<file path="src/rtl/uart_baud_gen.sv">
// Fractional baud-rate tick generator: 16x oversample strobe (baud_clock) and
// 1x bit strobe (xmit_pulse), with optional 1/8-step fractional stretching.
module uart_baud_gen #(
  parameter bit BAUD_VAL_FRCTN_EN = 1'b0
) (
  input  logic        PCLK,
  input  logic        aresetn,
  input  logic [12:0] baud_val,
  input  logic [2:0]  baud_val_fraction,
  output logic        baud_clock,
  output logic        xmit_pulse
);

  logic [12:0] cnt;
  logic [2:0]  frac_idx;
  logic        ext_done;
  logic [3:0]  xcnt;

  logic        need_ext;
  logic        tick_event;

  // Ticks whose index falls below the fraction get one extra PCLK, spreading
  // the fractional remainder evenly over each group of eight ticks.
  assign need_ext   = BAUD_VAL_FRCTN_EN && (frac_idx < baud_val_fraction);
  assign tick_event = (cnt == 13'd0) && !(need_ext && !ext_done);

  // NOTE: every register here is sequential state, so it uses non-blocking
  // assignments and is cleared by the asynchronous reset.
  always_ff @(posedge PCLK or negedge aresetn) begin
    if (!aresetn) begin
      cnt        <= 13'd0;
      frac_idx   <= 3'd0;
      ext_done   <= 1'b0;
      xcnt       <= 4'd0;
      baud_clock <= 1'b0;
      xmit_pulse <= 1'b0;
    end else begin
      if (cnt != 13'd0) begin
        cnt <= cnt - 13'd1;
      end else if (need_ext && !ext_done) begin
        ext_done <= 1'b1;
      end else begin
        // baud_val is only sampled here, so mid-count changes apply at reload.
        cnt      <= baud_val;
        ext_done <= 1'b0;
        frac_idx <= frac_idx + 3'd1;
        xcnt     <= xcnt + 4'd1;
      end
      baud_clock <= tick_event;
      xmit_pulse <= tick_event && (xcnt == 4'd15);
    end
  end

endmodule

</file>
<file path="config.mk">
export PLATFORM = asap7
export DESIGN_NAME = uart_baud_gen
export DESIGN_NICKNAME = d
export VERILOG_FILES = /design/src/rtl/uart_baud_gen.sv
export SDC_FILE = /design/constraint.sdc
export NUM_CORES = 1
export LEC_CHECK = 0
export ABC_AREA = 1
export ABC_CLOCK_PERIOD_IN_PS = 510
export BUFFER_PORTS_ARGS = -buffer_cell BUFx4_ASAP7_75t_R
export CAP_MARGIN = 20
export CORE_MARGIN = 1
export CORE_UTILIZATION = 45
export CORNER = WC
export CTS_BUF_LIST = BUFx8_ASAP7_75t_R
export DETAILED_ROUTE_END_ITERATION = 8
export PLACE_DENSITY = 0.7
export REMOVE_ABC_BUFFERS = 1
export SETUP_SLACK_MARGIN = 50.0
export SLEW_MARGIN = 20
export SYNTH_ARGS = -nofsm -noshare
export SYNTH_HDL_FRONTEND = slang
export SYNTH_SLANG_ARGS = --single-unit
</file>
<file path="constraint.sdc">
# times in ps, capacitances in fF
create_clock -name PCLK -period 510 [get_ports PCLK]
set_clock_uncertainty 15 [all_clocks]
set_input_delay 25.5 -clock PCLK [delete_from_list [all_inputs] [get_ports PCLK]]
set_output_delay 25.5 -clock PCLK [all_outputs]
set_load 3 [all_outputs]
</file>
After elaboration in Yosys (flattened, before gate mapping)
Index checks and enable logic that the tools add are counted.

Output and inout port bits: 2. Input bits: 18. Bits in registers: 19.

Multiplexer cells: 1. Equality and inequality tests: 1. Add/subtract/negate cells: 2. Reduce and logical (&&, ||, !) cells: 3.

Operators by type and width (number): logical NOT 13 bit (1); two-way mux 13 bit (1); nonzero test 13 bit (1); subtractor 13 x 1 -> 13 bit (second input constant) (1); adder 4 x 1 -> 4 bit (second input constant) (1); == test 4 bit (second input constant) (1); logical AND 1 bit (1).

Longest topological paths before layout
Gate-level depths: netlist of the first run.

Depth after elaboration: 2. Gate-level depth with buffers: 7. Mapped depth without buffers: 6.

Least setup slack after synthesis of the first run
OpenSTA, ideal clock, no wires.

Path type: flip-flop to flip-flop. Start: register cnt[0]. End: register cnt[8]. Setup time: 36.8 ps. Data required time: 458.2 ps. Data arrival time: 332.0 ps. Setup slack: 126.2 ps. Period minus slack after synthesis: 383.8 ps. Stages on the path, launching flop included: 7. Path through: DFFASRHQNx1 -> NAND2x2 -> NOR2x2 -> NAND2x2 -> BUFx4f -> XOR2x2 -> OAI21x1.

Longest elaborated chain between the ends: 2.

Ends and longest elaborated chain: start: declaration (line 14) `logic [12:0] cnt;`; start signal: assignment (line 39) `cnt <= cnt - 13'd1;`; start signal: assignment (line 44) `cnt <= baud_val;`; subtractor 13 x 1 -> 13 bit / nonzero test 13 bit (equally long branches) (line 39, 38); two-way mux 13 bit * (line 38) `if (cnt != 13'd0) begin`.

Mark *: on every way between the ends. The rest lies on a longest branch, timed or not. A chain may end at the register's enable or synchronous reset.

Worst setup path in the final report of the first run
Start: register cnt[0]. End: register xcnt[2].

Longest elaborated chain between the ends: 1.

Ends and longest elaborated chain: nonzero test 13 bit (line 38); end signal: assignment (line 47) `xcnt <= xcnt + 4'd1;`; end: declaration (line 17) `logic [3:0] xcnt;`.

No other way between the ends.

==> qor.csv, run 1 <==
metric;value;unit
synthTopCellsByCount;DFFASRHQNx1_ASAP7_75t_R, INVx1_ASAP7_75t_R, NAND2x2_ASAP7_75t_R;
design.final.nets;184;
vias_per_cell;5.03;
number_of_cts_inserted_buffers;3;
die_width;8.30;um
synth_warn;1;
critPathRequiredTime;529;ps
post-synth-top-count-cell;DFFASRHQNx1_ASAP7_75t_R;
postSynthAreaPerCell;0.158;um^2
placement.io_buffers;16;
residual_drc;0;
synthDominantCellAreaShare;0.403;
clk_latency;63;ps
drt-pass1-iter-count;2;
tns;0;ps
globalRouteTotalUtil;0.0537;
fp.dieArea;68.9;um^2
grt_max_degree;20;
grt_pass1_wl;470;um
yosys-top-cells-area;DFFASRHQNx1_ASAP7_75t_R, NAND2x2_ASAP7_75t_R, OAI21x1_ASAP7_75t_R, XOR2x2_ASAP7_75t_R, NOR3x1_ASAP7_75t_R;
cts_max_path_buffers;2;
overflow;0;
outcome;finished clean;
netlist_area;17.9;um^2
power.density;2580;nW/um^2
clock-sinks;19;
final-setup-viol-count;0;
place_congestion;0.478;
worst-slew-pin-transition;134;ps
setup.worst_path.start_class;register;
fillers;221;
power;0.0000592;W
worstHoldPathType;in2reg;
top_level_ports;20;
arrival;443;ps
ys_async_sr_fraction;1.00;
antenna-diode-count;0;
via_count_of_the_first_global_routing_pass;1153;
final_max_slew_viol_count;0;
clock_tree.root_cell;BUFx8_ASAP7_75t_R;
period_needed;424;ps
detailedPlacementHpwl;197;um
synth_flop_cell;DFFASRHQNx1_ASAP7_75t_R;
critical_path.max_fanout;10;
row_count;23;
multi_input_comb_area;9.39;um^2
tritoncts;done;
critPathKind;reg2reg;
setup_repair_after_global_routing_missed_its_margin;no;
post_route_cells_drive_above_1_share;0.436;
seq_area;7.20;um^2
worst_slew_margin_rel;0.581;
cts_clock_pin_slew_for_the_worst_setup_and_hold_paths;23;ps
synth_largest_area_cell;DFFASRHQNx1_ASAP7_75t_R;
synth_seq_cells;19;
finalCritPeriodShare;0.832;
yosys.cell_types.count;22;
total_number_of_vias;1061;
worstSetupEndpointType;register;
layout-area-overhead-vs-synth;28.7;%
power.leakage;250;nW
drv.max_cap_violation_count;0;
wl_per_cell;1.22;um
fmaxAchievable;2360;MHz
finalWorstSetupSlack;85.6;ps
register_area_share_after_synthesis;0.403;
htreeDepth;1;
overall_routed_net_length;258;um
die_height;8.30;um
initial_core_util;0.459;
timing_hold_violations_final;0;
postSynthCellCount;113;
ant_nets;0;
coreArea;38.9;um^2
worst_ir_drop_vdd;1.29;mV
ff2ff_setup_slack;86;ps
pre_cts_ws;80.5;ps
first_iter_violations;3;
per-layer routing:
layer,GRT usage,vias up,wire length [um]
M1,-,433,-
M4,0.0171,9,14
M7,0,-,0
M6,0,0,0
M2,0.113,595,98
M3,0.112,24,138
M5,0.0199,0,8
cells by family after synthesis:
| family | after synthesis | synth area share |
|---|---|---|
| AND/OR/NAND/NOR | 43 | 0.296 |
| AO/OA/AOI/OAI | 19 | 0.122 |
| flip-flops | 19 | 0.403 |
| buffers and inverters | 19 | 0.0686 |
| XOR/XNOR | 12 | 0.108 |
| other | 1 | 0.00245 |
final cells by class:
class,instances,share of cell area
tie,19,0.0361
timing repair buffer,33,0.128
clock buffer,3,0.0228
clock inverter,1,0.00254
multi-input combinational,74,0.408
tap,46,0.0583
sequential,19,0.313
inverter,16,0.0304
cells in the final DEF (no fill, tap or decap):
cell type and n:
NAND2x1_ASAP7_75t_R 4, INVx2_ASAP7_75t_R 1, XNOR2x2_ASAP7_75t_R 3, AND2x2_ASAP7_75t_R 5, OR2x2_ASAP7_75t_R 1, AOI21x1_ASAP7_75t_R 5
NAND3x1_ASAP7_75t_R 2, NAND2x2_ASAP7_75t_R 14, BUFx2_ASAP7_75t_R 16, DFFASRHQNx1_ASAP7_75t_R 19, TIEHIx1_ASAP7_75t_R 19, BUFx6f_ASAP7_75t_R 1
NOR2x1_ASAP7_75t_R 6, AO21x1_ASAP7_75t_R 1, NOR2x2_ASAP7_75t_R 3, OAI21x1_ASAP7_75t_R 13, INVx1_ASAP7_75t_R 16, OR3x1_ASAP7_75t_R 1
BUFx8_ASAP7_75t_R 3, AND3x1_ASAP7_75t_R 1, BUFx4_ASAP7_75t_R 16, XOR2x2_ASAP7_75t_R 9, AND4x1_ASAP7_75t_R 1, NOR3x1_ASAP7_75t_R 5
worst paths after layout:
kind                                    from                  end  depth (start not counted)
max                         cnt[0]$_DFF_PN0_  xcnt[2]$_DFFE_PN0N_                          6
min                              baud_val[7]     cnt[7]$_DFF_PN0_                          4
max reg2reg                 cnt[0]$_DFF_PN0_  xcnt[2]$_DFFE_PN0N_                          6
min reg2reg                cnt[12]$_DFF_PN0_    cnt[12]$_DFF_PN0_                          1
max in group asynchronous            aresetn     cnt[4]$_DFF_PN0_                          3
min in group asynchronous            aresetn    cnt[10]$_DFF_PN0_                          3
power breakdown:
group / leakage (nW) / internal, W / switching, W
clock network: 10.6 / 0.0000161 / 0.0000116
logic: 194 / 0.00000337 / 0.00000307
registers: 45.5 / 0.0000246 / 0.000000305
worst max-delay path: stages, from the launching register on:
cell	delay, ps
DFFASRHQNx1_ASAP7_75t_R	123
NAND2x2_ASAP7_75t_R	55
NOR2x2_ASAP7_75t_R	34
NAND2x2_ASAP7_75t_R	29
NOR2x2_ASAP7_75t_R	47
BUFx2_ASAP7_75t_R	65
OAI21x1_ASAP7_75t_R	25
stage by stage:
stage           util  hold slack, ps  instances  area (um^2)
6_report       0.591            7.58        211         23.0
3_5_place_dp   0.550            28.4        193         21.4
2_1_floorplan      -           -17.7        128         18.1
5_1_grt        0.591            9.14        211         23.0
3_3_place_gp   0.550            28.5        193         21.4
4_1_cts        0.591            8.10        211         23.0
sequential cells by signal (all words and copies together) (netlist names):
signal      cells
cnt            13
xcnt            4
baud_clock      1
xmit_pulse      1
what timing repair did:
item / 4_1_cts / 5_1_grt
setup buffers: 0 / 0
gates resized for setup: 0 / 0
endpoints found under the hold margin: 31 / 0
hold buffers: 14 / 0
(Power assumes the default switching activity.)
==> run 2, diff against run 1 <==
--- a/config.mk
+++ b/config.mk
@@ -6,7 +6,7 @@
 export NUM_CORES = 1
 export LEC_CHECK = 0
 export ABC_AREA = 1
-export ABC_CLOCK_PERIOD_IN_PS = 510
+export ABC_CLOCK_PERIOD_IN_PS = 360
 export BUFFER_PORTS_ARGS = -buffer_cell BUFx4_ASAP7_75t_R
 export CAP_MARGIN = 20
 export CORE_MARGIN = 1
@@ -14,7 +14,7 @@
 export CORNER = WC
 export CTS_BUF_LIST = BUFx8_ASAP7_75t_R
 export DETAILED_ROUTE_END_ITERATION = 8
-export PLACE_DENSITY = 0.7
+export PLACE_DENSITY = 0.72
 export REMOVE_ABC_BUFFERS = 1
 export SETUP_SLACK_MARGIN = 50.0
 export SLEW_MARGIN = 20
==> constraint.sdc (replaced) <==
# times in ps, capacitances in fF
create_clock -name PCLK -period 360 [get_ports PCLK]
set_clock_uncertainty 15 [all_clocks]
set_input_delay 18 -clock PCLK [delete_from_list [all_inputs] [get_ports PCLK]]
set_output_delay 18 -clock PCLK [all_outputs]
set_load 3 [all_outputs]
==> run 2 against run 1 <==
  * Register-to-register slack got worse by 68 ps
  * First-iteration DRC count grew to 3.0 times the previous value
  * Flip-flop and latch count did not move
  * Via count up 8.0%
  * Global-route usage hardly changed
==> qor.csv, run 2 (synthesis results as in run 1) <==
metric;value;unit
worst-slew-pin-transition;132;ps
layout-area-overhead-vs-synth;40.3;%
post-place-cells;212;
worstSetupEndpointType;register;
final_max_slew_viol_count;0;
ant_nets;0;
hold_start;baud_val[7];
clock-sinks;19;
most_frequent_standard_cell_in_the_layout_excluding_fill_and_tap_cells;BUFx2_ASAP7_75t_R;
worst_slew_margin_rel;0.588;
residual_drc;0;
clk_latency;63;ps
fmaxAchievable;2920;MHz
initial_core_util;0.459;
setup_repair_after_global_routing_missed_its_margin;yes;
drv.max_cap_violation_count;0;
overflow;0;
globalRouteTotalUtil;0.0542;
row_count;23;
place_congestion;0.472;
power.leakage;307;nW
wl_per_cell;1.11;um
setup.worst_path.start_class;register;
critPathRequiredTime;378;ps
vias_per_cell;4.82;
power;0.0000839;W
power.density;3350;nW/um^2
post_route_cells_drive_above_1_share;0.516;
die_height;8.30;um
worstHoldPathType;in2reg;
postLayoutCoreUtil;0.644;
cts_clock_pin_slew_for_the_worst_setup_and_hold_paths;22;ps
die_width;8.30;um
htreeDepth;1;
timing.hold.worst_endpoint;cnt[7]$_DFF_PN0_;
ff2ff_setup_slack;18;ps
tns;0;ps
finalCritPeriodShare;0.951;
critPathKind;reg2reg;
antenna-diode-count;0;
pre_cts_ws;-6.53;ps
first_iter_violations;9;
finalWorstSetupSlack;17.6;ps
tritoncts;done;
flip_flop_count_of_the_largest_register_after_layout;13;
fin_cells;238;
critical_path.max_fanout;9;
mostFrequentLayoutCells;BUFx2_ASAP7_75t_R, DFFASRHQNx1_ASAP7_75t_R, TIEHIx1_ASAP7_75t_R;
grt_pass1_wl;477;um
total_number_of_vias;1146;
drt-pass1-iter-count;2;
outcome;finished clean;
cts_max_path_buffers;2;
timing_hold_violations_final;0;
arrival;361;ps
number_of_cts_inserted_buffers;3;
registers.top_by_ff_count;cnt;
period_needed;342;ps
detailedPlacementHpwl;211;um
clock_tree.root_cell;BUFx8_ASAP7_75t_R;
layout_top_registers;cnt: 13 flops, xcnt: 4 flops;
design.final.nets;211;
grt_max_degree;20;
placement.io_buffers;16;
regToRegStartpoint;cnt[3]$_DFF_PN0_;
top_level_ports;20;
worst_ir_drop_vdd;1.69;mV
ff2ff_path_depth;6;
final-setup-viol-count;0;
via_count_of_the_first_global_routing_pass;1177;
r2r_end;cnt[9]$_DFF_PN0_;
coreArea;38.9;um^2
fp.dieArea;68.9;um^2
overall_routed_net_length;265;um
min_path_cells;4;
## run 2: changes by cell type in the layout (fill, tap and decap cells not counted)
cell,previous run,this run
BUFx2_ASAP7_75t_R,16,38
BUFx3_ASAP7_75t_R,0,4
BUFx4f_ASAP7_75t_R,0,1
## run 2: layer usage
metal  track usage  vias to the layer above  part of all wire  routed length, um
M1               -                      487                 -                  -
M2           0.117                      612              0.40                105
M3           0.110                       39              0.50                132
M4          0.0226                        8             0.075                 20
M5          0.0154                        0             0.023                  6
M6               0                        0                 0                  0
M7               0                        -                 0                  0
## run 2: where the power goes
group	switching [W]	total, W	internal [W]
Combinational	0.00000455	0.00000990	0.00000509
Clock	0.0000161	0.0000388	0.0000227
Sequential	0.000000286	0.0000352	0.0000348
Total	0.0000209	0.0000839	0.0000627
## run 2: how the worst max path moves through the flow
stage | depth (start not counted) | start | slack, ps | endpoint
2_1_floorplan | 6 | cnt[0]$_DFF_PN0_ | -132 | cnt[7]$_DFF_PN0_
3_3_place_gp | 6 | cnt[5]$_DFF_PN0_ | -3 | xcnt[2]$_DFFE_PN0N_
3_5_place_dp | 6 | cnt[5]$_DFF_PN0_ | -7 | xcnt[2]$_DFFE_PN0N_
4_1_cts | 6 | cnt[7]$_DFF_PN0_ | 18 | cnt[9]$_DFF_PN0_
5_1_grt | 6 | cnt[0]$_DFF_PN0_ | 6 | cnt[1]$_DFF_PN0_
6_report | 6 | cnt[3]$_DFF_PN0_ | 18 | cnt[9]$_DFF_PN0_
## run 2: stage by stage
stage	hold slack (ps)	area, um^2
after global routing	1.31	25.1
after detailed placement	21.5	22.8
after global placement	20.7	22.8
after CTS	1.10	25.0
after floorplan	-25.2	18.1
final	0.785	25.1
## run 2: area by class of cell
class / count / area [um^2]
tie cells: 19 / 0.831
inverters: 16 / 0.700
clock buffers: 3 / 0.525
clock inverters: 1 / 0.0583
repair buffers: 60 / 5.02
flip-flops and latches: 19 / 7.20
multi-input cells: 74 / 9.39
fillers: 196 / 13.8
well taps: 46 / 1.34
## run 2: what timing repair did
action | 4_1_cts | 5_1_grt
endpoints found under the hold margin | 31 | 0
endpoints found under the setup margin | 19 | 19
gates resized for setup | 2 | 0
setup buffers | 7 | 1
hold buffers | 14 | 0
pin swaps | 11 | 1
## run 2: critical path, stage by stage (launching register included)
cell and delay, ps:
DFFASRHQNx1_ASAP7_75t_R 108, NAND2x2_ASAP7_75t_R 32, NOR2x2_ASAP7_75t_R 26, NAND2x2_ASAP7_75t_R 26, BUFx3_ASAP7_75t_R 50, NOR3x1_ASAP7_75t_R 31, AOI21x1_ASAP7_75t_R 23
==> run 3, diff against run 2 <==
--- a/config.mk
+++ b/config.mk
@@ -10,11 +10,12 @@
 export BUFFER_PORTS_ARGS = -buffer_cell BUFx4_ASAP7_75t_R
 export CAP_MARGIN = 20
 export CORE_MARGIN = 1
-export CORE_UTILIZATION = 45
+export CORE_UTILIZATION = 53
 export CORNER = WC
 export CTS_BUF_LIST = BUFx8_ASAP7_75t_R
 export DETAILED_ROUTE_END_ITERATION = 8
-export PLACE_DENSITY = 0.72
+export GPL_TIMING_DRIVEN = 0
+export PLACE_DENSITY = 0.82
 export REMOVE_ABC_BUFFERS = 1
 export SETUP_SLACK_MARGIN = 50.0
 export SLEW_MARGIN = 20
==> run 3 against run 2 <==
  * The flow now finishes with violations (hold timing)
  * First-iteration DRC count up 11%
  * Core utilization up 14 points
  * Sequential power about the same
  * Flip-flop and latch count unchanged
  * Clock power up 1%
  * Power up 0.35%
==> qor.csv, run 3 (synthesis results as in run 1) <==
metric;value;unit
outcome;finished, violations left;
failed_checks;hold timing;
hold_start;baud_val[7];
grt_pass1_wl;564;um
placement.io_buffers;16;
crit_family;simple AND/OR/NAND/NOR gates;
layout-area-overhead-vs-synth;43.6;%
crit_path_start;cnt[4]$_DFF_PN0_;
registers.top_by_ff_count;cnt;
m3_wirelength;190;um
finalCritPeriodShare;0.994;
antenna-diode-count;0;
cts_max_path_buffers;2;
grt_max_degree;20;
globalRouteTotalUtil;0.0752;
flip_flop_count_of_the_largest_register_after_layout;13;
vias_per_cell;5.32;
regToRegStartpoint;cnt[4]$_DFF_PN0_;
mostFrequentLayoutCells;BUFx2_ASAP7_75t_R, DFFASRHQNx1_ASAP7_75t_R, TIEHIx1_ASAP7_75t_R;
power.density;3280;nW/um^2
ant_nets;0;
residual_drc;0;
coreArea;32.8;um^2
worst_slew_margin_rel;0.580;
arrival;377;ps
critPathRequiredTime;379;ps
overflow;0;
via_count_of_the_first_global_routing_pass;1293;
fin_cells;239;
slowest_delay;104;ps
slowest_stage;DFFASRHQNx1_ASAP7_75t_R;
ff2ff_path_depth;6;
tns;0;ps
critical_path.max_fanout;6;
most_frequent_standard_cell_in_the_layout_excluding_fill_and_tap_cells;BUFx2_ASAP7_75t_R;
path_cells;NAND2x1 > NOR2x1 > NAND2x2 > BUFx3 > NOR2x2 > AOI21x1;
holdWs;-0.0389;ps
dr_wl_m4;27;um
tritoncts;done;
layout_top_registers;cnt: 13 flops, xcnt: 4 flops;
cts_clock_pin_slew_for_the_worst_setup_and_hold_paths;23;ps
fillers;144;
detailedPlacementHpwl;191;um
fmaxAchievable;2790;MHz
critPathKind;reg2reg;
dpl_cell_area;21.0;um^2
min_path_cells;4;
worst_ir_drop_vdd;2.84;mV
die_height;7.81;um
setup_repair_after_global_routing_missed_its_margin;yes;
drv.max_cap_violation_count;0;
post_route_cells_drive_above_1_share;0.538;
drt-pass1-iter-count;2;
clk_latency;64;ps
power.leakage;322;nW
clock_tree.root_cell;BUFx8_ASAP7_75t_R;
die_width;7.81;um
worstHoldPathType;in2reg;
wl_per_cell;1.41;um
initial_core_util;0.545;
ff2ff_setup_slack;2;ps
clock-sinks;19;
final-setup-viol-count;0;
total_number_of_vias;1271;
period_needed;358;ps
stdcell_area;25.6;um^2
row_count;21;
timing_hold_violations_final;1;
timing.hold.worst_endpoint;cnt[7]$_DFF_PN0_;
r2r_end;cnt[5]$_DFF_PN0_;
first_iter_violations;10;
wl_m2;110;um
htreeDepth;1;
power;0.0000842;W
number_of_cts_inserted_buffers;3;
final_max_slew_viol_count;0;
worst-path-buf-inv;1;
place_congestion;0.461;
overall_routed_net_length;337;um
fp.dieArea;60.9;um^2
worst-slew-pin-transition;134;ps
setup.worst_path.start_class;register;
worstSetupEndpointType;register;
design.final.nets;216;
top_level_ports;20;
post-place-cells;186;
==> run 3: cell type report <==
cell class / instances / area, um^2 / share of cell area
multi-input combinational: 76 / 9.68 / 0.377
clock buffer: 3 / 0.525 / 0.0205
clock inverter: 1 / 0.0583 / 0.00227
sequential: 19 / 7.20 / 0.281
inverter: 16 / 0.729 / 0.0284
tap: 42 / 1.22 / 0.0478
timing repair buffer: 63 / 5.39 / 0.210
tie: 19 / 0.831 / 0.0324
==> run 3: where the power goes <==
part,total (W),switching [W],leakage [nW],internal [W]
sequential,0.0000353,0.000000453,45.5,0.0000348
clock,0.0000392,0.0000164,10.6,0.0000227
combinational,0.00000965,0.00000449,266,0.00000489
==> run 3: how the worst max path moves through the flow <==
stage	depth (start not counted)	end
final	6	cnt[5]$_DFF_PN0_
after global routing	6	cnt[5]$_DFF_PN0_
after CTS	6	cnt[8]$_DFF_PN0_
after detailed placement	6	cnt[7]$_DFF_PN0_
after global placement	6	cnt[7]$_DFF_PN0_
after floorplan	6	cnt[7]$_DFF_PN0_
==> run 3: metrics by stage <==
step / utilization / worst slack (ps) / hold WS, ps
after floorplan: - / -132 / -25.2
after global placement: 0.640 / -161 / 20.5
after detailed placement: 0.640 / -168 / 20.7
after CTS: 0.755 / 11.6 / 1.10
after global routing: 0.783 / -13.0 / 2.83
final: 0.783 / 2.06 / -0.0389
==> run 3: timing repair <==
item | in CTS | in global routing
pin swaps | 10 | 10
hold buffers | 14 | 0
endpoints found under the setup margin | 19 | 19
endpoints found under the hold margin | 31 | 0
setup buffers | 24 | 8
gates resized for setup | 6 | 3
cloned | 2 | 1
==> run 3: worst reg2reg max path: stages, from the launching register on <==
cell                     delay, ps
DFFASRHQNx1_ASAP7_75t_R        104
NAND2x1_ASAP7_75t_R             41
NOR2x1_ASAP7_75t_R              34
NAND2x2_ASAP7_75t_R             38
BUFx3_ASAP7_75t_R               41
NOR2x2_ASAP7_75t_R              30
AOI21x1_ASAP7_75t_R             26
==> run 3: per-layer routing <==
metal  track usage  up-vias  share of wire
M7               0        -              0
M2           0.143      699           0.33
M4          0.0243       13          0.080
M3           0.174       60           0.56
M6               0        0              0
M1               -      499              -
M5          0.0238        0          0.027
